This design was run with a modified .lib file in place of the original IHP SG13G2 PDK's. Gate delays, capacitances and power were changed (see the excerpt below), so these are not the results of the original IHP SG13G2. The PDK's .lef, .gds and wire RC files are unchanged.

File: src/rtl/ayatsuki_bus_fabric_pkg.sv
// Shared definitions for the ayatsuki bus fabric: read FSM encoding and default memory map.
package ayatsuki_bus_fabric_pkg;

    typedef enum logic [1:0] {
        IDLE = 2'd0,
        WAIT = 2'd1,
        DONE = 2'd2
    } rd_state_e;

    localparam int unsigned MAP_ADDR_W = 32;
    localparam int unsigned MAP_SLOTS  = 4;

    // Slave 0 is memory, slave 1 the uart, slaves 2 and 3 the timers.
    localparam logic [MAP_ADDR_W-1:0] MEM_BASE  = 32'h0000_0000;
    localparam logic [MAP_ADDR_W-1:0] MEM_MASK  = 32'h0000_0E00;
    localparam logic [MAP_ADDR_W-1:0] UART_BASE = 32'h0000_0200;
    localparam logic [MAP_ADDR_W-1:0] UART_MASK = 32'h0000_0FF0;
    localparam logic [MAP_ADDR_W-1:0] TIM0_BASE = 32'h0000_0300;
    localparam logic [MAP_ADDR_W-1:0] TIM0_MASK = 32'h0000_0FF0;
    localparam logic [MAP_ADDR_W-1:0] TIM1_BASE = 32'h0000_0400;
    localparam logic [MAP_ADDR_W-1:0] TIM1_MASK = 32'h0000_0FF0;

    localparam logic [MAP_SLOTS*MAP_ADDR_W-1:0] DEF_SLV_BASE =
        {TIM1_BASE, TIM0_BASE, UART_BASE, MEM_BASE};
    localparam logic [MAP_SLOTS*MAP_ADDR_W-1:0] DEF_SLV_MASK =
        {TIM1_MASK, TIM0_MASK, UART_MASK, MEM_MASK};

    localparam logic [31:0] RD_ERR_DATA = 32'h0000_0000;

endpackage

File: src/rtl/ayatsuki_addr_decode.sv
// Address decoder: maps an address to a one-hot slave hit and its index; lowest index wins on overlap.
module ayatsuki_addr_decode #(
    parameter int unsigned                    NUM_SLV  = 4,
    parameter int unsigned                    ADDR_W   = 32,
    parameter int unsigned                    IDX_W    = 2,
    parameter logic [NUM_SLV*ADDR_W-1:0]      SLV_BASE = '0,
    parameter logic [NUM_SLV*ADDR_W-1:0]      SLV_MASK = '0
) (
    input  logic [ADDR_W-1:0]  addr,
    output logic [NUM_SLV-1:0] hit,
    output logic [IDX_W-1:0]   idx
);

    // Scan from the top so the lowest matching region is assigned last.
    always_comb begin
        hit = '0;
        idx = '0;
        for (int k = NUM_SLV - 1; k >= 0; k--) begin
            if ((addr & SLV_MASK[k*ADDR_W +: ADDR_W]) == SLV_BASE[k*ADDR_W +: ADDR_W]) begin
                hit = NUM_SLV'(1) << k;
                idx = IDX_W'(k);
            end
        end
    end

endmodule

File: src/rtl/ayatsuki_bus_fabric.sv
// Single-master bus fabric: zero-latency posted writes, one outstanding read with timeout, error tracking.
module ayatsuki_bus_fabric
    import ayatsuki_bus_fabric_pkg::*;
#(
    parameter int unsigned               NUM_SLV  = 4,
    parameter int unsigned               ADDR_W   = 32,
    parameter int unsigned               DATA_W   = 32,
    parameter logic [NUM_SLV*ADDR_W-1:0] SLV_BASE = (NUM_SLV*ADDR_W)'(DEF_SLV_BASE),
    parameter logic [NUM_SLV*ADDR_W-1:0] SLV_MASK = (NUM_SLV*ADDR_W)'(DEF_SLV_MASK),
    parameter int unsigned               TIMEOUT  = 16
) (
    input  logic                      clk,
    input  logic                      rst,
    input  logic                      m_w_en,
    input  logic [ADDR_W-1:0]         m_w_addr,
    input  logic [DATA_W-1:0]         m_w_data,
    input  logic                      m_r_en,
    input  logic [ADDR_W-1:0]         m_r_addr,
    output logic [DATA_W-1:0]         m_r_data,
    output logic                      m_r_valid,
    output logic                      m_busy,
    output logic                      m_err,
    output logic [NUM_SLV-1:0]        s_w_en,
    output logic [NUM_SLV-1:0]        s_r_en,
    output logic [ADDR_W-1:0]         s_w_addr,
    output logic [ADDR_W-1:0]         s_r_addr,
    output logic [DATA_W-1:0]         s_w_data,
    input  logic [NUM_SLV*DATA_W-1:0] s_r_data,
    input  logic [NUM_SLV-1:0]        s_ready,
    output logic [ADDR_W-1:0]         err_addr,
    output logic [7:0]                err_cnt
);

    localparam int unsigned IDX_W = (NUM_SLV > 1) ? $clog2(NUM_SLV) : 1;
    localparam int unsigned TMO_W = $clog2(TIMEOUT + 1);

    logic [NUM_SLV-1:0] w_hit, r_hit;
    logic [IDX_W-1:0]   w_idx, r_idx, sel_q, cap_idx;
    logic               w_any, r_any, w_err;
    rd_state_e          state_q, state_d;
    logic [ADDR_W-1:0]  addr_q, rd_err_addr;
    logic [TMO_W-1:0]   tmo_q;
    logic [NUM_SLV-1:0] s_r_en_c;
    logic               rd_done, rd_err;
    logic [DATA_W-1:0]  rd_word;
    logic [8:0]         cnt_sum;

    ayatsuki_addr_decode #(
        .NUM_SLV(NUM_SLV), .ADDR_W(ADDR_W), .IDX_W(IDX_W),
        .SLV_BASE(SLV_BASE), .SLV_MASK(SLV_MASK)
    ) u_w_dec (
        .addr(m_w_addr), .hit(w_hit), .idx(w_idx)
    );

    ayatsuki_addr_decode #(
        .NUM_SLV(NUM_SLV), .ADDR_W(ADDR_W), .IDX_W(IDX_W),
        .SLV_BASE(SLV_BASE), .SLV_MASK(SLV_MASK)
    ) u_r_dec (
        .addr(m_r_addr), .hit(r_hit), .idx(r_idx)
    );

    assign w_any    = |w_hit;
    assign r_any    = |r_hit;
    assign w_err    = m_w_en & ~w_any;
    assign s_w_en   = (m_w_en && w_any && !rst) ? (NUM_SLV'(1) << w_idx) : '0;
    assign s_w_addr = m_w_addr;
    assign s_w_data = m_w_data;
    assign s_r_en   = rst ? '0 : s_r_en_c;
    assign s_r_addr = (state_q == IDLE) ? m_r_addr : addr_q;
    assign m_busy   = (state_q != IDLE);

    // A same-cycle ready in IDLE is taken from the slave being strobed, later ones from the latched slave.
    assign cap_idx     = (state_q == IDLE) ? r_idx : sel_q;
    assign rd_word     = s_r_data[cap_idx*DATA_W +: DATA_W];
    assign rd_err_addr = (state_q == IDLE) ? m_r_addr : addr_q;

    always_ff @(posedge clk) begin
        if (rst) state_q <= IDLE;
        else     state_q <= state_d;
    end

    always_comb begin
        state_d  = state_q;
        s_r_en_c = '0;
        rd_done  = 1'b0;
        rd_err   = 1'b0;
        case (state_q)
            IDLE: begin
                if (m_r_en) begin
                    if (r_any) begin
                        s_r_en_c = r_hit;
                        if (s_ready[r_idx]) begin
                            state_d = DONE;
                            rd_done = 1'b1;
                        end else begin
                            state_d = WAIT;
                        end
                    end else begin
                        state_d = DONE;
                        rd_done = 1'b1;
                        rd_err  = 1'b1;
                    end
                end
            end
            WAIT: begin
                if (s_ready[sel_q]) begin
                    state_d = DONE;
                    rd_done = 1'b1;
                end else if (tmo_q == TMO_W'(TIMEOUT - 1)) begin
                    state_d = DONE;
                    rd_done = 1'b1;
                    rd_err  = 1'b1;
                end
            end
            DONE:    state_d = IDLE;
            default: state_d = IDLE;
        endcase
    end

    // Simultaneous read and write errors count twice.
    assign cnt_sum = {1'b0, err_cnt} + 9'(rd_err) + 9'(w_err);

    always_ff @(posedge clk) begin
        if (rst) begin
            sel_q     <= '0;
            addr_q    <= '0;
            tmo_q     <= '0;
            m_r_valid <= 1'b0;
            m_r_data  <= '0;
            m_err     <= 1'b0;
            err_cnt   <= '0;
            err_addr  <= '0;
        end else begin
            if (state_q == IDLE && m_r_en && r_any) begin
                sel_q  <= r_idx;
                addr_q <= m_r_addr;
            end
            tmo_q     <= (state_q == WAIT) ? tmo_q + TMO_W'(1) : '0;
            m_r_valid <= rd_done;
            if (rd_done) m_r_data <= rd_err ? DATA_W'(RD_ERR_DATA) : rd_word;
            m_err     <= rd_err | w_err;
            err_cnt   <= cnt_sum[8] ? 8'hFF : cnt_sum[7:0];
            if (rd_err)     err_addr <= rd_err_addr;
            else if (w_err) err_addr <= m_w_addr;
        end
    end

endmodule

File: config.mk
export PLATFORM = ihp-sg13g2
export DESIGN_NAME = ayatsuki_bus_fabric
export DESIGN_NICKNAME = d
export VERILOG_FILES = /design/src/rtl/ayatsuki_bus_fabric_pkg.sv /design/src/rtl/ayatsuki_addr_decode.sv /design/src/rtl/ayatsuki_bus_fabric.sv
export SDC_FILE = /design/constraint.sdc
export NUM_CORES = 1
export LEC_CHECK = 0
export ABC_AREA = 1
export BUFFER_PORTS_ARGS = -buffer_cell sg13g2_buf_2
export CAP_MARGIN = 20
export CORE_UTILIZATION = 52
export CTS_BUF_LIST = sg13g2_buf_8 sg13g2_buf_16
export CTS_CLUSTER_DIAMETER = 50
export CTS_CLUSTER_SIZE = 5
export DETAILED_ROUTE_END_ITERATION = 7
export GPL_ROUTABILITY_DRIVEN = 0
export LIB_FILES = /design/modified/sg13g2_stdcell_typ_1p20V_25C.lib
export PLACE_DENSITY = 0.92
export SLEW_MARGIN = 0
export SYNTH_ARGS = -nofsm -noshare
export SYNTH_HDL_FRONTEND = slang
export SYNTH_SLANG_ARGS = --single-unit
File: constraint.sdc
create_clock -name clk -period 1.6 [get_ports clk]
set_input_delay 0.08 -clock clk [delete_from_list [all_inputs] [get_ports clk]]
set_output_delay 0.08 -clock clk [all_outputs]
set_load 0.02 [all_outputs]
File: ihp-sg13g2_excerpts/config.mk
# Excerpt of ihp-sg13g2/config.mk
# A value set with ?= is a default, which the design's own settings replace.
export DONT_USE_CELLS += \
sg13g2_lgcp_1 \
sg13g2_sighold \
sg13g2_slgcp_1 \
sg13g2_dfrbp_2
export IO_PLACER_V ?= Metal2
export IO_PLACER_H ?= Metal3
export CORE_MARGIN ?= 17.5
export PLACE_DENSITY ?= 0.65
export MIN_ROUTING_LAYER    ?= Metal2
export MAX_ROUTING_LAYER    ?= Metal5
File: ihp-sg13g2_excerpts/tech.lef
# Excerpt of ihp-sg13g2/lef/sg13g2_tech.lef
LAYER Metal2
  TYPE ROUTING ;
  DIRECTION VERTICAL ;
  PITCH 0.48 ;
  WIDTH 0.20 ;
END Metal2
LAYER Metal3
  TYPE ROUTING ;
  DIRECTION HORIZONTAL ;
  PITCH 0.42 ;
  WIDTH 0.20 ;
END Metal3
LAYER Metal4
  TYPE ROUTING ;
  DIRECTION VERTICAL ;
  PITCH 0.48 ;
  WIDTH 0.20 ;
END Metal4
LAYER Metal5
  TYPE ROUTING ;
  DIRECTION HORIZONTAL ;
  PITCH 0.42 ;
  WIDTH 0.20 ;
END Metal5
# Excerpt of ihp-sg13g2/lef/sg13g2_stdcell.lef
SITE CoreSite
  CLASS CORE ;
  SIZE 0.48 BY 3.78 ;
END CoreSite
File: ihp-sg13g2_excerpts/setRC.tcl
# Excerpt of ihp-sg13g2/setRC.tcl
# kohm/um and pF/um, for estimates until the routed wires are extracted.
set_layer_rc -layer Metal2 -resistance 2.53519E-03 -capacitance 1.69121E-04
set_layer_rc -layer Metal3 -resistance 1.54329E-03 -capacitance 1.82832E-04
set_layer_rc -layer Metal4 -resistance 6.31424E-04 -capacitance 1.66454E-04
set_layer_rc -layer Metal5 -resistance 6.84051E-04 -capacitance 8.57431E-05
set_wire_rc -signal -resistance 2.07259E-03 -capacitance 1.73072E-04
set_wire_rc -clock -resistance 2.48603E-03 -capacitance 1.44812E-04
File: ihp-sg13g2_excerpts/modified/cells.lib
/* Modified .lib (not the original IHP SG13G2 values) */
/* An excerpt, not the whole library; the values are the modified ones that the flow read. It holds,
   for a selection of cell families, the type with the most total area after synthesis of the first
   run. It also covers part of the worst setup path after layout of the first run. Some of that
   path's arcs have their delay table, with only the index points near the path's slews and loads.
   Where several tables fit an arc's edges, the slowest sets its delay; tables that set no delay on
   this path are left out. Further tables are examples, with their first few index points only.
   Everything else is left out. */
/* /design/modified/sg13g2_stdcell_typ_1p20V_25C.lib (modified) */
library (sg13g2_stdcell_typ_1p20V_25C) {
  delay_model : table_lookup;
  capacitive_load_unit (1,pf);
  leakage_power_unit : "1pW";
  time_unit : "1ns";
  voltage_unit : "1V";
  input_threshold_pct_fall : 50;
  input_threshold_pct_rise : 50;
  nom_voltage : 1.2;
  output_threshold_pct_fall : 50;
  output_threshold_pct_rise : 50;
  slew_lower_threshold_pct_fall : 20;
  slew_lower_threshold_pct_rise : 20;
  slew_upper_threshold_pct_fall : 80;
  slew_upper_threshold_pct_rise : 80;
  power_lut_template (POWER_7x7ds1) {
    variable_1 : input_transition_time;
    variable_2 : total_output_net_capacitance;
  }
  lu_table_template (TIMING_DELAY_7x7ds1) {
    variable_1 : input_net_transition;
    variable_2 : total_output_net_capacitance;
  }
  power_lut_template (passive_POWER_7x1ds1) {
    variable_1 : input_transition_time;
  }
  cell (sg13g2_a21oi_1) {
    area : 9.072;
    cell_leakage_power : 120.201;
    pin (Y) {
      direction : "output";
      function : "!((A1*A2)+B1)";
      timing () {
        related_pin : "B1";
        timing_sense : negative_unate;
        timing_type : combinational;
        when : "(A1 * !A2)";
        cell_rise (TIMING_DELAY_7x7ds1) {
          index_1 ("0.0186, 0.0966");
          index_2 ("0.001, 0.0234");
          values ( \
            "0.0323038, 0.129854", \
            "0.0521762, 0.155577" \
          );
        }
      }
      internal_power () {
        related_pin : "B1";
        rise_power (POWER_7x7ds1) {
          index_1 ("0.0186, 0.0966, 0.174");
          index_2 ("0.001, 0.0234, 0.039");
          values ( \
            "0.00264574, 0.00317362, 0.00312492", \
            "0.00257561, 0.00288001, 0.00293668", \
            "0.00275729, 0.0027897, 0.0028599" \
          );
        }
      }
    }
    pin (A1) {
      direction : "input";
      capacitance : 0.00322489;
    }
    pin (A2) {
      direction : "input";
      capacitance : 0.00326295;
    }
    pin (B1) {
      direction : "input";
      capacitance : 0.00307977;
    }
  }
  cell (sg13g2_and3_1) {
    area : 12.7008;
    cell_leakage_power : 296.257;
    pin (X) {
      direction : "output";
      function : "(A*B*C)";
      timing () {
        related_pin : "A";
        timing_sense : positive_unate;
        timing_type : combinational;
        cell_rise (TIMING_DELAY_7x7ds1) {
          index_1 ("0.0186, 0.0966, 0.174");
          index_2 ("0.001, 0.0234");
          values ( \
            "0.103385, 0.190334", \
            "0.139955, 0.227491", \
            "0.166576, 0.255877" \
          );
        }
      }
    }
    pin (A) {
      direction : "input";
      capacitance : 0.00304286;
    }
    pin (B) {
      direction : "input";
      capacitance : 0.00301729;
    }
    pin (C) {
      direction : "input";
      capacitance : 0.00302698;
    }
  }
  cell (sg13g2_buf_1) {
    area : 7.2576;
    cell_leakage_power : 167.682;
    pin (X) {
      direction : "output";
      function : "A";
      timing () {
        related_pin : "A";
        timing_sense : positive_unate;
        timing_type : combinational;
        cell_rise (TIMING_DELAY_7x7ds1) {
          index_1 ("0.0186, 0.0966, 0.174");
          index_2 ("0.001, 0.0234, 0.039");
          values ( \
            "0.0387667, 0.0899457, 0.123935", \
            "0.06472, 0.116398, 0.150443", \
            "0.0809546, 0.133208, 0.167188" \
          );
        }
      }
    }
    pin (A) {
      direction : "input";
      capacitance : 0.00258026;
    }
  }
  cell (sg13g2_buf_2) {
    area : 9.072;
    pin (X) {
      direction : "output";
      function : "A";
      timing () {
        related_pin : "A";
        timing_sense : positive_unate;
        timing_type : combinational;
        cell_rise (TIMING_DELAY_7x7ds1) {
          index_1 ("0.0186, 0.0966, 0.174");
          index_2 ("0.001, 0.0468");
          values ( \
            "0.0437333, 0.0984376", \
            "0.0729366, 0.128484", \
            "0.0918317, 0.148535" \
          );
        }
      }
    }
    pin (A) {
      direction : "input";
      capacitance : 0.00298596;
    }
  }
  cell (sg13g2_dfrbpq_1) {
    area : 48.9888;
    cell_leakage_power : 587.093;
    pin (Q) {
      direction : "output";
      function : "IQ";
      timing () {
        related_pin : "CLK";
        timing_sense : non_unate;
        timing_type : rising_edge;
        cell_fall (TIMING_DELAY_7x7ds1) {
          index_1 ("0.0186, 0.0966");
          index_2 ("0.001, 0.0234, 0.039");
          values ( \
            "0.111085, 0.150565, 0.175486", \
            "0.138164, 0.177734, 0.202754" \
          );
        }
      }
    }
    pin (CLK) {
      direction : "input";
      capacitance : 0.00351749;
      internal_power () {
        rise_power (passive_POWER_7x1ds1) {
          index_1 ("0.0186, 0.0966, 0.174");
          values ( \
            "0.00850604, 0.00820859, 0.00822891" \
          );
        }
      }
    }
    pin (D) {
      direction : "input";
      capacitance : 0.00180292;
    }
    pin (RESET_B) {
      direction : "input";
      capacitance : 0.00646006;
    }
    ff (IQ,IQN) {
      clear : "RESET_B'";
      clocked_on : "CLK";
      next_state : "D";
    }
  }
  cell (sg13g2_inv_1) {
    area : 5.4432;
    cell_leakage_power : 146.167;
    pin (Y) {
      direction : "output";
      function : "!(A)";
      timing () {
        related_pin : "A";
        timing_sense : negative_unate;
        timing_type : combinational;
        cell_rise (TIMING_DELAY_7x7ds1) {
          index_1 ("0.0186, 0.0966, 0.174");
          index_2 ("0.001, 0.0234");
          values ( \
            "0.0158348, 0.0653706", \
            "0.0306717, 0.0980818", \
            "0.0380837, 0.123993" \
          );
        }
      }
    }
    pin (A) {
      direction : "input";
      capacitance : 0.00375636;
    }
  }
  cell (sg13g2_mux2_1) {
    area : 18.144;
    cell_leakage_power : 273.436;
    pin (X) {
      direction : "output";
      function : "(!S*A0)+(S*A1)";
      timing () {
        related_pin : "A0";
        timing_sense : positive_unate;
        timing_type : combinational;
        cell_rise (TIMING_DELAY_7x7ds1) {
          index_1 ("0.0186, 0.0966, 0.174");
          index_2 ("0.001, 0.0234");
          values ( \
            "0.0917597, 0.173782", \
            "0.133007, 0.215416", \
            "0.161076, 0.244522" \
          );
        }
      }
    }
    pin (A0) {
      direction : "input";
      capacitance : 0.00283616;
    }
    pin (A1) {
      direction : "input";
      capacitance : 0.0029423;
    }
    pin (S) {
      direction : "input";
      capacitance : 0.00515132;
    }
  }
  cell (sg13g2_nand2_1) {
    area : 7.2576;
    cell_leakage_power : 172.241;
    pin (Y) {
      direction : "output";
      function : "!(A*B)";
      timing () {
        related_pin : "A";
        timing_sense : negative_unate;
        timing_type : combinational;
        cell_rise (TIMING_DELAY_7x7ds1) {
          index_1 ("0.0186, 0.0966");
          index_2 ("0.001, 0.0234, 0.039");
          values ( \
            "0.0165841, 0.063408, 0.0949701", \
            "0.0319051, 0.0945445, 0.127232" \
          );
        }
      }
    }
    pin (A) {
      direction : "input";
      capacitance : 0.00369399;
    }
    pin (B) {
      direction : "input";
      capacitance : 0.00381199;
    }
  }
  cell (sg13g2_nor2_1) {
    area : 7.2576;
    cell_leakage_power : 180.773;
    pin (Y) {
      direction : "output";
      function : "!(A+B)";
      timing () {
        related_pin : "B";
        timing_sense : negative_unate;
        timing_type : combinational;
        cell_fall (TIMING_DELAY_7x7ds1) {
          index_1 ("0.0966, 0.174");
          index_2 ("0.001, 0.0234, 0.039");
          values ( \
            "0.0267818, 0.0742642, 0.0974584", \
            "0.033817, 0.0955773, 0.122877" \
          );
        }
      }
      internal_power () {
        related_pin : "B";
        rise_power (POWER_7x7ds1) {
          index_1 ("0.0186, 0.0966, 0.174");
          index_2 ("0.001, 0.0234, 0.039");
          values ( \
            "0.00171762, 0.00203889, 0.00204082", \
            "0.00165348, 0.00184412, 0.00187143", \
            "0.00177197, 0.00182711, 0.00184175" \
          );
        }
      }
    }
    pin (A) {
      direction : "input";
      capacitance : 0.00416573;
    }
    pin (B) {
      direction : "input";
      capacitance : 0.00399911;
    }
  }
  cell (sg13g2_nor2_2) {
    area : 10.8864;
    pin (Y) {
      direction : "output";
      function : "!(A+B)";
      timing () {
        related_pin : "A";
        timing_sense : negative_unate;
        timing_type : combinational;
        cell_rise (TIMING_DELAY_7x7ds1) {
          index_1 ("0.0186, 0.0966");
          index_2 ("0.001, 0.0234, 0.039");
          values ( \
            "0.0244247, 0.0658459, 0.0939672", \
            "0.0388914, 0.0848768, 0.113492" \
          );
        }
      }
    }
    pin (A) {
      direction : "input";
      capacitance : 0.00795055;
    }
    pin (B) {
      direction : "input";
      capacitance : 0.00767792;
    }
  }
  cell (sg13g2_o21ai_1) {
    area : 9.072;
    cell_leakage_power : 155.767;
    pin (Y) {
      direction : "output";
      function : "!((A1+A2)*B1)";
      timing () {
        related_pin : "A1";
        timing_sense : negative_unate;
        timing_type : combinational;
        cell_rise (TIMING_DELAY_7x7ds1) {
          index_1 ("0.0186, 0.0966, 0.174");
          index_2 ("0.001, 0.0234");
          values ( \
            "0.0521364, 0.174429", \
            "0.0743717, 0.199705", \
            "0.0888295, 0.221337" \
          );
        }
      }
    }
    pin (A1) {
      direction : "input";
      capacitance : 0.00374242;
    }
    pin (A2) {
      direction : "input";
      capacitance : 0.00370807;
    }
    pin (B1) {
      direction : "input";
      capacitance : 0.00356269;
    }
  }
  cell (sg13g2_tiehi) {
    area : 7.2576;
    cell_leakage_power : 77.8086;
    pin (L_HI) {
      direction : "output";
      function : "1";
    }
  }
  cell (sg13g2_xnor2_1) {
    area : 14.5152;
    cell_leakage_power : 329.156;
    pin (Y) {
      direction : "output";
      function : "!(A^B)";
      timing () {
        related_pin : "A";
        timing_sense : non_unate;
        timing_type : combinational;
        cell_rise (TIMING_DELAY_7x7ds1) {
          index_1 ("0.0186, 0.0966");
          index_2 ("0.001, 0.0234");
          values ( \
            "0.0598357, 0.205057", \
            "0.0901316, 0.240441" \
          );
        }
      }
    }
    pin (A) {
      direction : "input";
      capacitance : 0.00832025;
    }
    pin (B) {
      direction : "input";
      capacitance : 0.0075307;
    }
  }
}
# results with the modified .lib
; Cells and area after synthesis of the first run, for the excerpt's cell types
[synth_cell_usage]
columns = cell_type, count, total_area_um2
row1 = dfrbpq_1, 115, 5633.7
row2 = a21oi_1, 202, 1832.5
row3 = nor2_1, 139, 1008.8
row4 = buf_1, 129, 936.2
row5 = o21ai_1, 97, 880.0
row6 = inv_1, 119, 647.7
row7 = nand2_1, 56, 406.4
row8 = buf_2, 7, 63.5
row9 = xnor2_1, 3, 43.5
row10 = mux2_1, 1, 18.1
row11 = and3_1, 1, 12.7
row12 = nor2_2, 1, 10.9
row13 = tiehi, 1, 7.3
row14 = types not in the excerpt (12), 140, 1354.1
row15 = all cells, 1011, 12855.6

; Slew, load and delay along the final worst setup path of the first run
; With extracted wires. A load is pins plus wire; the timer also models wire resistance, so a delay can differ from the table's value at that load.
[layout_path_start]
path_type = flip-flop to output port
launch_clk_at_ns = 0.2883
[layout_path_arcs]
columns = cell_type, arc, edge_in_out, wire_delay_in_ns, input_transition_ns, fanout, output_load_pF, arc_delay_ns
row1 = dfrbpq_1, CLK to Q, rise to fall, 0.0000, 0.0186, 2, 0.0174, 0.1399
row2 = nor2_2, A to Y, fall to rise, 0.0001, 0.0441, 4, 0.0179, 0.0614
row3 = buf_2, A to X, rise to rise, 0.0002, 0.0562, 7, 0.0460, 0.1114
row4 = buf_1, A to X, rise to rise, 0.0011, 0.0797, 6, 0.0277, 0.1198
row5 = buf_1, A to X, rise to rise, 0.0004, 0.0928, 8, 0.0353, 0.1408
row6 = buf_1, A to X, rise to rise, 0.0002, 0.1167, 7, 0.0334, 0.1422
row7 = buf_1, A to X, rise to rise, 0.0004, 0.1106, 8, 0.0381, 0.1513
row8 = nor2_1, B to Y, rise to fall, 0.0003, 0.1254, 1, 0.0051, 0.0390
row9 = a21oi_1, B1 to Y, fall to rise, 0.0000, 0.0258, 2, 0.0184, 0.1099
row10 = buf_2, A to X, rise to rise, 0.0005, 0.1276, 1, 0.0251, 0.1097
[layout_capture]
arrival_ns = 1.4174
required_ns = 1.5200
slack_ns = 0.1026

# results with the modified .lib
==> results of run 1 <==
==> layout make-up <==
cell class | count | area, um^2
multi-input combinational | 639 | 5560
clock buffer | 49 | 1500
sequential | 115 | 5630
fill | 982 | 5280
clock inverter | 13 | 70.8
inverter | 120 | 655
timing repair buffer | 506 | 4780
tie | 115 | 835
==> placed cells by master (no fill, tap or decap) <==
cell,instances
inv_1,132
mux2_1,1
and2_1,1
nor3_1,41
nand2b_1,4
nand3_1,6
buf_1,103
xnor2_1,3
nand2_2,1
o21ai_1,97
buf_8,36
buf_2,353
a21oi_1,202
and3_1,1
nor3_2,2
inv_2,1
nor2b_2,1
nand4_1,1
buf_4,2
nor2b_1,48
nor2_1,139
buf_16,16
nor2_2,1
dfrbpq_1,115
dlygate4sd3_1,45
a21oi_2,1
tiehi,115
nand2_1,56
a22oi_1,33
==> cells in the mapped netlist (6+ instances only) <==
| master | count | area [um^2] |
|---|---|---|
| nor2_1 | 139 | 1010 |
| buf_2 | 7 | 63.5 |
| o21ai_1 | 97 | 880 |
| a22oi_1 | 33 | 358 |
| dfrbpq_1 | 115 | 5630 |
| buf_1 | 129 | 936 |
| nor2b_1 | 48 | 435 |
| nor3_1 | 41 | 372 |
| nand3_1 | 6 | 54.4 |
| nand2_1 | 56 | 406 |
| a21oi_1 | 202 | 1830 |
| inv_1 | 119 | 648 |
==> per-stage QoR <==
| step | util (%) | hold slack (ps) |
|---|---|---|
| after floorplan | - | 162 |
| after global placement | 68.8 | 160 |
| after detailed placement | 68.8 | 160 |
| after CTS | 78.3 | 1.04 |
| after global routing | 78.3 | 3.41 |
| final | 78.3 | 21.6 |
==> worst max-delay path, cell delays in order (launching register included) <==
cell and delay (ps):
dfrbpq_1 140, nor2_2 60, buf_2 110, buf_1 120, buf_1 140, buf_1 140
buf_1 150, nor2_1 40, a21oi_1 110, buf_2 110
==> registers in the layout, summed over array words and instances, names as in the netlist <==
| register | count |
|---|---|
| addr_q | 32 |
| err_addr | 32 |
| m_r_data | 32 |
| err_cnt | 8 |
| tmo_q | 5 |
| sel_q | 2 |
| state_q | 2 |
| m_err | 1 |
| m_r_valid | 1 |
==> how the worst min path moves through the flow <==
stage | from | slack [ps] | to | depth (start not counted)
2_1_floorplan | m_r_addr[28] | 160 | addr_q[28]$_SDFFE_PP0P_ | 2
3_3_place_gp | m_w_data[10] | 160 | s_w_data[10] | 0
3_5_place_dp | m_w_data[10] | 160 | s_w_data[10] | 0
4_1_cts | m_w_addr[29] | 1 | err_addr[29]$_SDFFE_PP0P_ | 4
5_1_grt | m_w_addr[23] | 3 | err_addr[23]$_SDFFE_PP0P_ | 4
6_report | m_w_addr[4] | 20 | err_addr[4]$_SDFFE_PP0P_ | 4
==> repair_timing <==
action	in CTS	in global routing
hold buffers	45	0
endpoints found under the setup margin	0	3
gates resized for setup	0	1
endpoints found under the hold margin	47	0
==> power by group <==
group | internal (W) | total (W) | switching [W]
combinational | 0.000467 | 0.00134 | 0.000877
clock | 0.00224 | 0.00360 | 0.00136
sequential | 0.00317 | 0.00324 | 0.0000700
total | 0.00587 | 0.00819 | 0.00231
==> metal layers <==
| metal | global-route usage [%] | vias up | share of wire [%] |
|---|---|---|---|
| Metal2 | 35.6 | 4011 | 52 |
| Metal3 | 20.4 | 447 | 41 |
| Metal4 | 1.49 | 2 | 6.9 |
| Metal1 | - | 4310 | - |
| Metal5 | 0 | - | 0.020 |
==> cell families (layout without fill, tap and decap cells) <==
kind of cell | Yosys count | in the layout | share of synthesized area (%)
DFF | 115 | 115 | 43.8
AOI/OAI and AO/OA | 333 | 333 | 24.0
buffers and inverters | 256 | 688 | 12.9
muxes | 1 | 1 | 0.141
other | 1 | 115 | 0.0565
xor gates and xnor gates | 3 | 3 | 0.339
and+or+nand+nor | 302 | 302 | 18.8
==> reports/metrics.yaml, run 1 <==
setup_path:
  worst_setup_path_end_kind: "primary output"
  crit_path_end: "s_r_addr[27]"
  startpoint_type: "flip-flop"
  reg2reg_from: "tmo_q[0]$_SDFF_PP0_"
  worst-r2r-cell-count: 12
  critPathKind: "reg -> out"
  path_max_fanout: 8
  worstReg2RegEnd: "err_cnt[0]$_SDFF_PP0_"
  critPathRequiredTime_ps: 1520
  worstSetupStartpoint: "state_q[1]$_SDFFE_PP0P_"
  crit_arrival_ps: 1420
  rrSetupSlack_ps: 250
yosys:
  synth-seq-cells: 115
  synth.cell_area_um2: 12900
  synth_cells: 1011
  synth_ff_type: "dfrbpq_1"
  ys_warn_count: 1
  ys_types: 25
  syn_avg_cell_area_um2: 12.7
  seq_area_frac_synth_pct: 43.8
grt:
  grt_pass1_vias: 8374
  overflow: 0
  grt_pass1_wl_um: 58900
  grt_antenna_before_repair: 0
  grt_max_degree: 17
  grt_use_total_pct: 13.9
sta:
  setup_tns_ps: 0
  period_share_pct: 93.6
  finalHoldViolCount: 0
  finalWorstPathRequiredPeriod_ps: 1500
  tightest_slew_ps: 290
  clock.fmax_ghz: 0.668
  skew_ps: 7.35
  maxSlewViolCount: 0
  setup_ws_ps: 103
  drv_fanout: 1
  rsz0062_at_grt: "false"
  finalSetupViolCount: 0
  timing.slew.headroom_pct: 88.4
route:
  num_vias: 8770
  drc_errors: 0
  wl_metal4_um: 2740
  drt-total-wl_um: 40000
  first_pass_iters: 5
  metal2_length_um: 20700
  vias_per_cell: 5.63
  metal3_length_um: 16500
  routedWlPerCell_um: 25.7
  drt_iter0_markers: 653
  antenna_left: 0
cts:
  post-cts-setup-buffers: 0
  cts_tree: "built"
  cts_buffer_depth: 3
  root_buffer: "buf_8"
  htreeDepth: 5
  clock-sinks: 115
  clkLatencyLatePin_ps: 290
  cts_buffers: 49
  clk_pin_slew_ps: 20
worst_hold_path:
  hold_class: "in -> reg"
run_status:
  violations: "max-fanout violations"
  status: "finished with violations"
placed_design:
  dpl_worst_slack_ps: 174
  port_buffers: 346
  dp_hpwl_um: 30200
  post_dp_cell_area_um2: 16700
  placed_cells: 1450
pwr:
  p_per_area_nw_per_um2: 430
  total_leakage_power_nw: 706
  ir_drop_mv: 5.98
  total_power_w: 0.00819
floorplanning:
  start_util_pct: 52.9
  die_w_um: 192
  num_tap_cells: 0
  core_area_um2: 24300
  pin_count: 411
  fp.dieH_um: 192
  placementRows: 41
  dieArea_um2: 37000
finish:
  layout-drive-gt1-share_pct: 26.6
  fin_nets: 1778
  layoutNonFillerInstCount: 1557
  diodes: 0
  synthToLayoutAreaGrowth_pct: 48.1
  design_area_um2: 19000
job:
  max_cap_violations: 0
Note: power is estimated with default switching activity, not from simulation.
==> run 2: changes to the inputs <==
--- a/config.mk
+++ b/config.mk
@@ -14,6 +14,7 @@
 export CTS_CLUSTER_SIZE = 5
 export DETAILED_ROUTE_END_ITERATION = 7
 export GPL_ROUTABILITY_DRIVEN = 0
+export HOLD_SLACK_MARGIN = 0.03
 export LIB_FILES = /design/modified/sg13g2_stdcell_typ_1p20V_25C.lib
 export PLACE_DENSITY = 0.92
 export SLEW_MARGIN = 0
# results with the modified .lib
==> run 2 against run 1 <==
The flow still finishes with violations (max-fanout violations). Power increased by 1.5%. Die area unchanged. Cell area increased by 3.6%. Wire length increased by 10%. Hold slack improved by 23 ps. Largest power group unchanged.
==> reports/metrics.yaml, run 2 (same netlist as run 1, synthesis figures left out) <==
setup_path:
  startpoint_type: "input port"
  crit_arrival_ps: 1770
  worst_setup_path_end_kind: "flip-flop"
  cpPeakStageDelay_ps: 300
  critPathKind: "in -> reg"
  crit_slowest_cell: "dlygate4sd3_1"
  path_common_cell: "buf_2"
  critPathRequiredTime_ps: 1810
  path_max_fanout: 8
  path_cells: "buf_2 > inv_2 > nor3_1 > o21ai_1 > inv_1 > nand2b_1 > a21oi_1 > dlygate4sd3_1 > inv_1 > a22oi_1 > buf_2 > buf_4 > buf_2 > nor3_1 > a21oi_1 > nor2_1 > dlygate4sd3_1"
floorplanning:
  pin_count: 411
  num_tap_cells: 0
  fp.dieH_um: 192
  start_util_pct: 52.9
  dieArea_um2: 37000
  core_area_um2: 24300
  die_w_um: 192
  placementRows: 41
route:
  num_vias: 9376
  metal3_length_um: 17300
  drt_iter0_markers: 842
  first_pass_iters: 5
  routedWlPerCell_um: 27.5
  vias_per_cell: 5.86
  drc_errors: 0
  antenna_left: 0
  metal2_length_um: 22300
  wl_metal4_um: 4330
  drt-total-wl_um: 44000
grt:
  grt_use_total_pct: 15.3
  grt_pass1_wl_um: 64100
  grt_antenna_before_repair: 0
  grt_pass1_vias: 8779
  grt_max_degree: 17
  overflow: 0
placed_design:
  port_buffers: 346
  placed_cells: 1450
  dp_hpwl_um: 30200
run_status:
  violations: "max-fanout violations"
  status: "finished with violations"
cts:
  clk_pin_slew_ps: 20
  cts_buffers: 49
  clkLatencyLatePin_ps: 300
  htreeDepth: 5
  cts_tree: "built"
  cts_buffer_depth: 3
  root_buffer: "buf_8"
  clock-sinks: 115
sta:
  clock.fmax_ghz: 0.639
  period_share_pct: 97.8
  maxSlewViolCount: 0
  tightest_slew_ps: 297
  drv_fanout: 1
  skew_ps: 8.82
  timing.slew.headroom_pct: 88.2
  finalSetupViolCount: 0
  finalWorstPathRequiredPeriod_ps: 1560
  finalHoldViolCount: 0
finish:
  reg_top3: "addr_q x32, err_addr x32, m_r_data x32"
  layoutNonFillerInstCount: 1600
  fin_nets: 1821
  synthToLayoutAreaGrowth_pct: 53.4
  final_cell_mix: "buf_2, a21oi_1, nor2_1, inv_1"
  final_util_pct: 81.1
  final_common_cell: "buf_2"
  diodes: 0
  fillers: 881
  layout-drive-gt1-share_pct: 26.1
pwr:
  total_leakage_power_nw: 686
  ir_drop_mv: 8.66
  p_per_area_nw_per_um2: 421
worst_hold_path:
  hold_class: "in -> reg"
job:
  max_cap_violations: 0
-- run 2: cell types whose count changed in the layout (fill, tap and decap cells not counted) --
cell / delta
buf_1: +1
buf_2: +2
dlygate4sd3_1: +40
nor2b_1: -1
nor2b_2: +1
-- run 2: metal layers --
layer	track usage [%]	share of wire [%]	vias up
Metal1	-	-	4399
Metal4	1.98	9.9	7
Metal2	40.2	51	4313
Metal3	21.4	39	657
Metal5	0	0.093	-
-- run 2: cell type report --
cell class,count,area [um^2],share of cell area (%)
clock buffer,49,1500,7.63
clock inverter,13,70.8,0.359
inverter,120,655,3.32
multi-input combinational,639,5560,28.2
sequential,115,5630,28.6
tie,115,835,4.23
timing repair buffer,549,5460,27.7
-- run 2: timing repair --
item,4_1_cts,5_1_grt
gates resized for setup,0,3
setup endpoints to repair,0,9
hold buffers,85,0
setup buffers,0,3
hold endpoints to repair,76,0
-- run 2: per-stage QoR --
stage | area (um^2) | hold WS (ps) | setup WS [ps] | power, W | setup TNS (ps)
finish | 19700 | 44.7 | 35.3 | 0.00831 | 0
global route | 19700 | 32.8 | -19.2 | 0.00859 | -19.2
CTS | 19700 | 30.1 | 51.3 | 0.00820 | 0
detailed placement | 16700 | 160 | 174 | 0.00449 | 0
global placement | 16700 | 160 | 230 | 0.00445 | 0
floorplan | 13700 | 162 | 514 | 0.00401 | 0
-- run 2: worst max-delay path: cells and delay by family --
family / cells / cell delay, ps
AOI/OAI and AO/OA: 4 / 340
buffers and inverters: 9 / 1110
and+or+nand+nor: 4 / 230
-- run 2: power by group --
part / switching [W] / internal (W)
Clock: 0.00139 / 0.00224
Sequential: 0.0000726 / 0.00317
Combinational: 0.000919 / 0.000517
Total: 0.00238 / 0.00592
-- run 2: final timing paths --
kind,depth (start not counted),slack (ps),end,from
setup / recovery,17,40,m_r_data[8]$_SDFFE_PP0P_,m_r_addr[9]
hold reg to reg,1,190,tmo_q[0]$_SDFF_PP0_,tmo_q[0]$_SDFF_PP0_
hold / removal,7,40,m_r_data[27]$_SDFFE_PP0P_,s_r_data[91]
setup reg to reg,14,120,m_r_data[20]$_SDFFE_PP0P_,state_q[1]$_SDFFE_PP0P_
==> run 3: changes to the inputs <==
--- a/config.mk
+++ b/config.mk
@@ -20,4 +20,5 @@
 export SLEW_MARGIN = 0
 export SYNTH_ARGS = -nofsm -noshare
 export SYNTH_HDL_FRONTEND = slang
+export SYNTH_HIERARCHICAL = 1
 export SYNTH_SLANG_ARGS = --single-unit
# results with the modified .lib
==> run 3 against run 2 <==
The run still ends with max-fanout violations unresolved. Critical path type unchanged. Register-to-register slack better by 90 ps. Sequential share of layout area up 0.45 points. Largest power group unchanged. Clock power about the same. Combinational power down 13%. Highest routed layer is now Metal4. Sequential power about the same. Critical path depth up 3. Largest cell class is now multi-input gates.
==> reports/metrics.yaml, run 3 <==
yosys:
  yosysMostFrequentCell: "o21ai_1"
  netlist.top_cell.by_area: "dfrbpq_1"
  ys_types: 23
  seq_area_frac_synth_pct: 44.1
  synth_cells: 968
  synth.cell_area_um2: 12800
  synth-seq-cells: 115
  synth_top_area_share_pct: 44.1
  synth_area_leaders: "dfrbpq_1, o21ai_1, buf_1"
  synth.cells.most_frequent: "o21ai_1, buf_1, dfrbpq_1"
  ys_warn_count: 5
  syn_avg_cell_area_um2: 13.2
  synth_ff_type: "dfrbpq_1"
worst_hold_path:
  hold_end: "m_r_data[22]$_SDFFE_PP0P_"
  min-delay-start: "s_r_data[22]"
  hold_class: "in -> reg"
  holdPathStages: 5
cts:
  htreeDepth: 5
  cts_buffer_depth: 3
  cts_tree: "built"
  clk_pin_slew_ps: 20
  clkLatencyLatePin_ps: 290
  root_buffer: "buf_8"
  clock-sinks: 115
  cts_buffers: 49
setup_path:
  startpoint_type: "input port"
  path_cells: "dlygate4sd3_1 > buf_2 > nor2_2 > nand2_2 > nand2b_2 > inv_1 > inv_1 > nand4_1 > inv_1 > nand2_1 > nor2b_1 > buf_1 > nor2b_2 > nor2b_1 > nor3_2 > nand4_1 > buf_2 > nor3_2 > nor2b_1 > nor2b_1"
  crit_slowest_cell: "dlygate4sd3_1"
  path_max_fanout: 8
  cpPeakStageDelay_ps: 300
  critPathKind: "in -> reg"
  reg2reg_from: "state_q[0]$_SDFFE_PP0P_"
  worstReg2RegEnd: "err_cnt[0]$_SDFF_PP0_"
  worst-r2r-cell-count: 14
  path_delay_family: "simple AND/OR/NAND/NOR gates"
  critPathRequiredTime_ps: 1800
  worst_setup_path_end_kind: "flip-flop"
  rrSetupSlack_ps: 210
  crit_arrival_ps: 1750
  worst-path-buf-inv: 7
  path_common_cell: "nor2b_1"
sta:
  finalHoldViolCount: 0
  timing.slew.headroom_pct: 90.8
  skew_ps: 8.74
  tightest_slew_ps: 232
  period_share_pct: 96.6
  setup_tns_ps: 0
  clock.fmax_ghz: 0.647
  drv_fanout: 1
  finalWorstPathRequiredPeriod_ps: 1550
  finalSetupViolCount: 0
  fin_hold_ws_ps: 41.8
  maxSlewViolCount: 0
finish:
  reg_top3: "addr_q x32, err_addr x32, m_r_data x32"
  synthToLayoutAreaGrowth_pct: 51.9
  fillers: 983
  final_cell_mix: "buf_2, o21ai_1, dfrbpq_1, tiehi, buf_1"
  final_common_cell: "buf_2"
  regArea_um2: 5630
  fin_nets: 1761
  diodes: 0
  layout-drive-gt1-share_pct: 28.3
  multi_input_area_um2: 5770
  layoutNonFillerInstCount: 1540
route:
  top_layer_used: "Metal4"
  wl_metal4_um: 4680
  metal2_length_um: 22900
  drt-total-wl_um: 43100
  antenna_left: 0
  num_vias: 9006
  routedWlPerCell_um: 28.0
  metal3_length_um: 15600
  drt_iter0_markers: 740
  vias_per_cell: 5.85
  first_pass_iters: 5
  drc_errors: 0
floorplanning:
  dieArea_um2: 36800
  num_tap_cells: 0
  pin_count: 411
  start_util_pct: 52.7
  fp.dieH_um: 192
  placementRows: 41
  core_area_um2: 24300
  die_w_um: 192
run_status:
  status: "finished with violations"
  violations: "max-fanout violations"
grt:
  overflow: 0
  grt_pass1_vias: 8453
  grt_antenna_before_repair: 0
  grt_max_degree: 17
  grt_use_total_pct: 15.1
  grt_pass1_wl_um: 62400
pwr:
  total_power_w: 0.00811
  total_leakage_power_nw: 678
  p_per_area_nw_per_um2: 418
  ir_drop_mv: 10.9
placed_design:
  dp_hpwl_um: 30200
  port_buffers: 346
  placed_cells: 1397
job:
  max_cap_violations: 0
-- run 3: cell types whose count changed in the layout (fill, tap and decap cells not counted), sizes merged, moves of 32 or more --
cell,change
a21oi,-128
inv,-46
nand2,+32
nand2b,+66
nor2,-38
o21ai,+36
-- run 3: tightest hold or removal path, stage by stage --
cell	delay, ps
buf_2	50
nor2_1	40
o21ai_1	50
a22oi_1	60
nor2_1	20
-- run 3: cells by family (layout without fill, tap and decap cells) --
kind of cell,after synthesis,in the layout,synth area share [%]
AOI/OAI and AO/OA,272,272,20.2
xor gates and xnor gates,3,3,0.341
buffers and inverters,206,664,10.7
DFF,115,115,44.1
other,1,115,0.0568
and+or+nand+nor,371,371,24.6
-- run 3: repair_timing --
action	CTS	global route
setup endpoints to repair	0	16
endpoints found under the hold margin	77	1
setup buffers	0	2
hold buffers	78	1
resized for setup	0	4
-- run 3: report_power, final --
part / total, W / internal [W] / switching, W
combinational: 0.00125 / 0.000471 / 0.000783
sequential: 0.00322 / 0.00316 / 0.0000591
clock: 0.00364 / 0.00224 / 0.00140
-- run 3: metrics by stage --
step	setup WS (ps)	cell area, um^2	util, %
floorplan	478	13600	-
finish	53.9	19400	80.1
global route	-15.5	19400	80.1
detailed placement	152	16500	68.2
CTS	133	19400	79.9
global placement	227	16500	68.2
-- run 3: worst max-delay path by stage --
stage                startpoint                   endpoint  slack [ps]  cells after the start
floorplan           m_w_addr[4]      err_cnt[0]$_SDFF_PP0_         480                     18
global placement    m_r_addr[4]  err_addr[19]$_SDFFE_PP0P_         230                     16
detailed placement  m_r_addr[9]      err_cnt[0]$_SDFF_PP0_         150                     19
CTS                 m_r_addr[9]      err_cnt[0]$_SDFF_PP0_         130                     20
global route        m_r_addr[4]      err_cnt[1]$_SDFF_PP0_         -20                     20
finish              m_r_addr[4]      err_cnt[0]$_SDFF_PP0_          50                     20
-- run 3: final cells by class --
class | count | area share, %
flip-flops and latches | 115 | 29.0
multi-input cells | 646 | 29.7
repair buffers | 528 | 26.8
clock inverters | 13 | 0.364
tie cells | 115 | 4.30
inverters | 74 | 2.09
clock buffers | 49 | 7.74
-- run 3: routing by layer --
| layer | vias to the layer above | track usage, % |
|---|---|---|
| Metal1 | 4251 | - |
| Metal2 | 4135 | 41.2 |
| Metal3 | 620 | 19.2 |
| Metal4 | 0 | 2.65 |
| Metal5 | - | 0 |
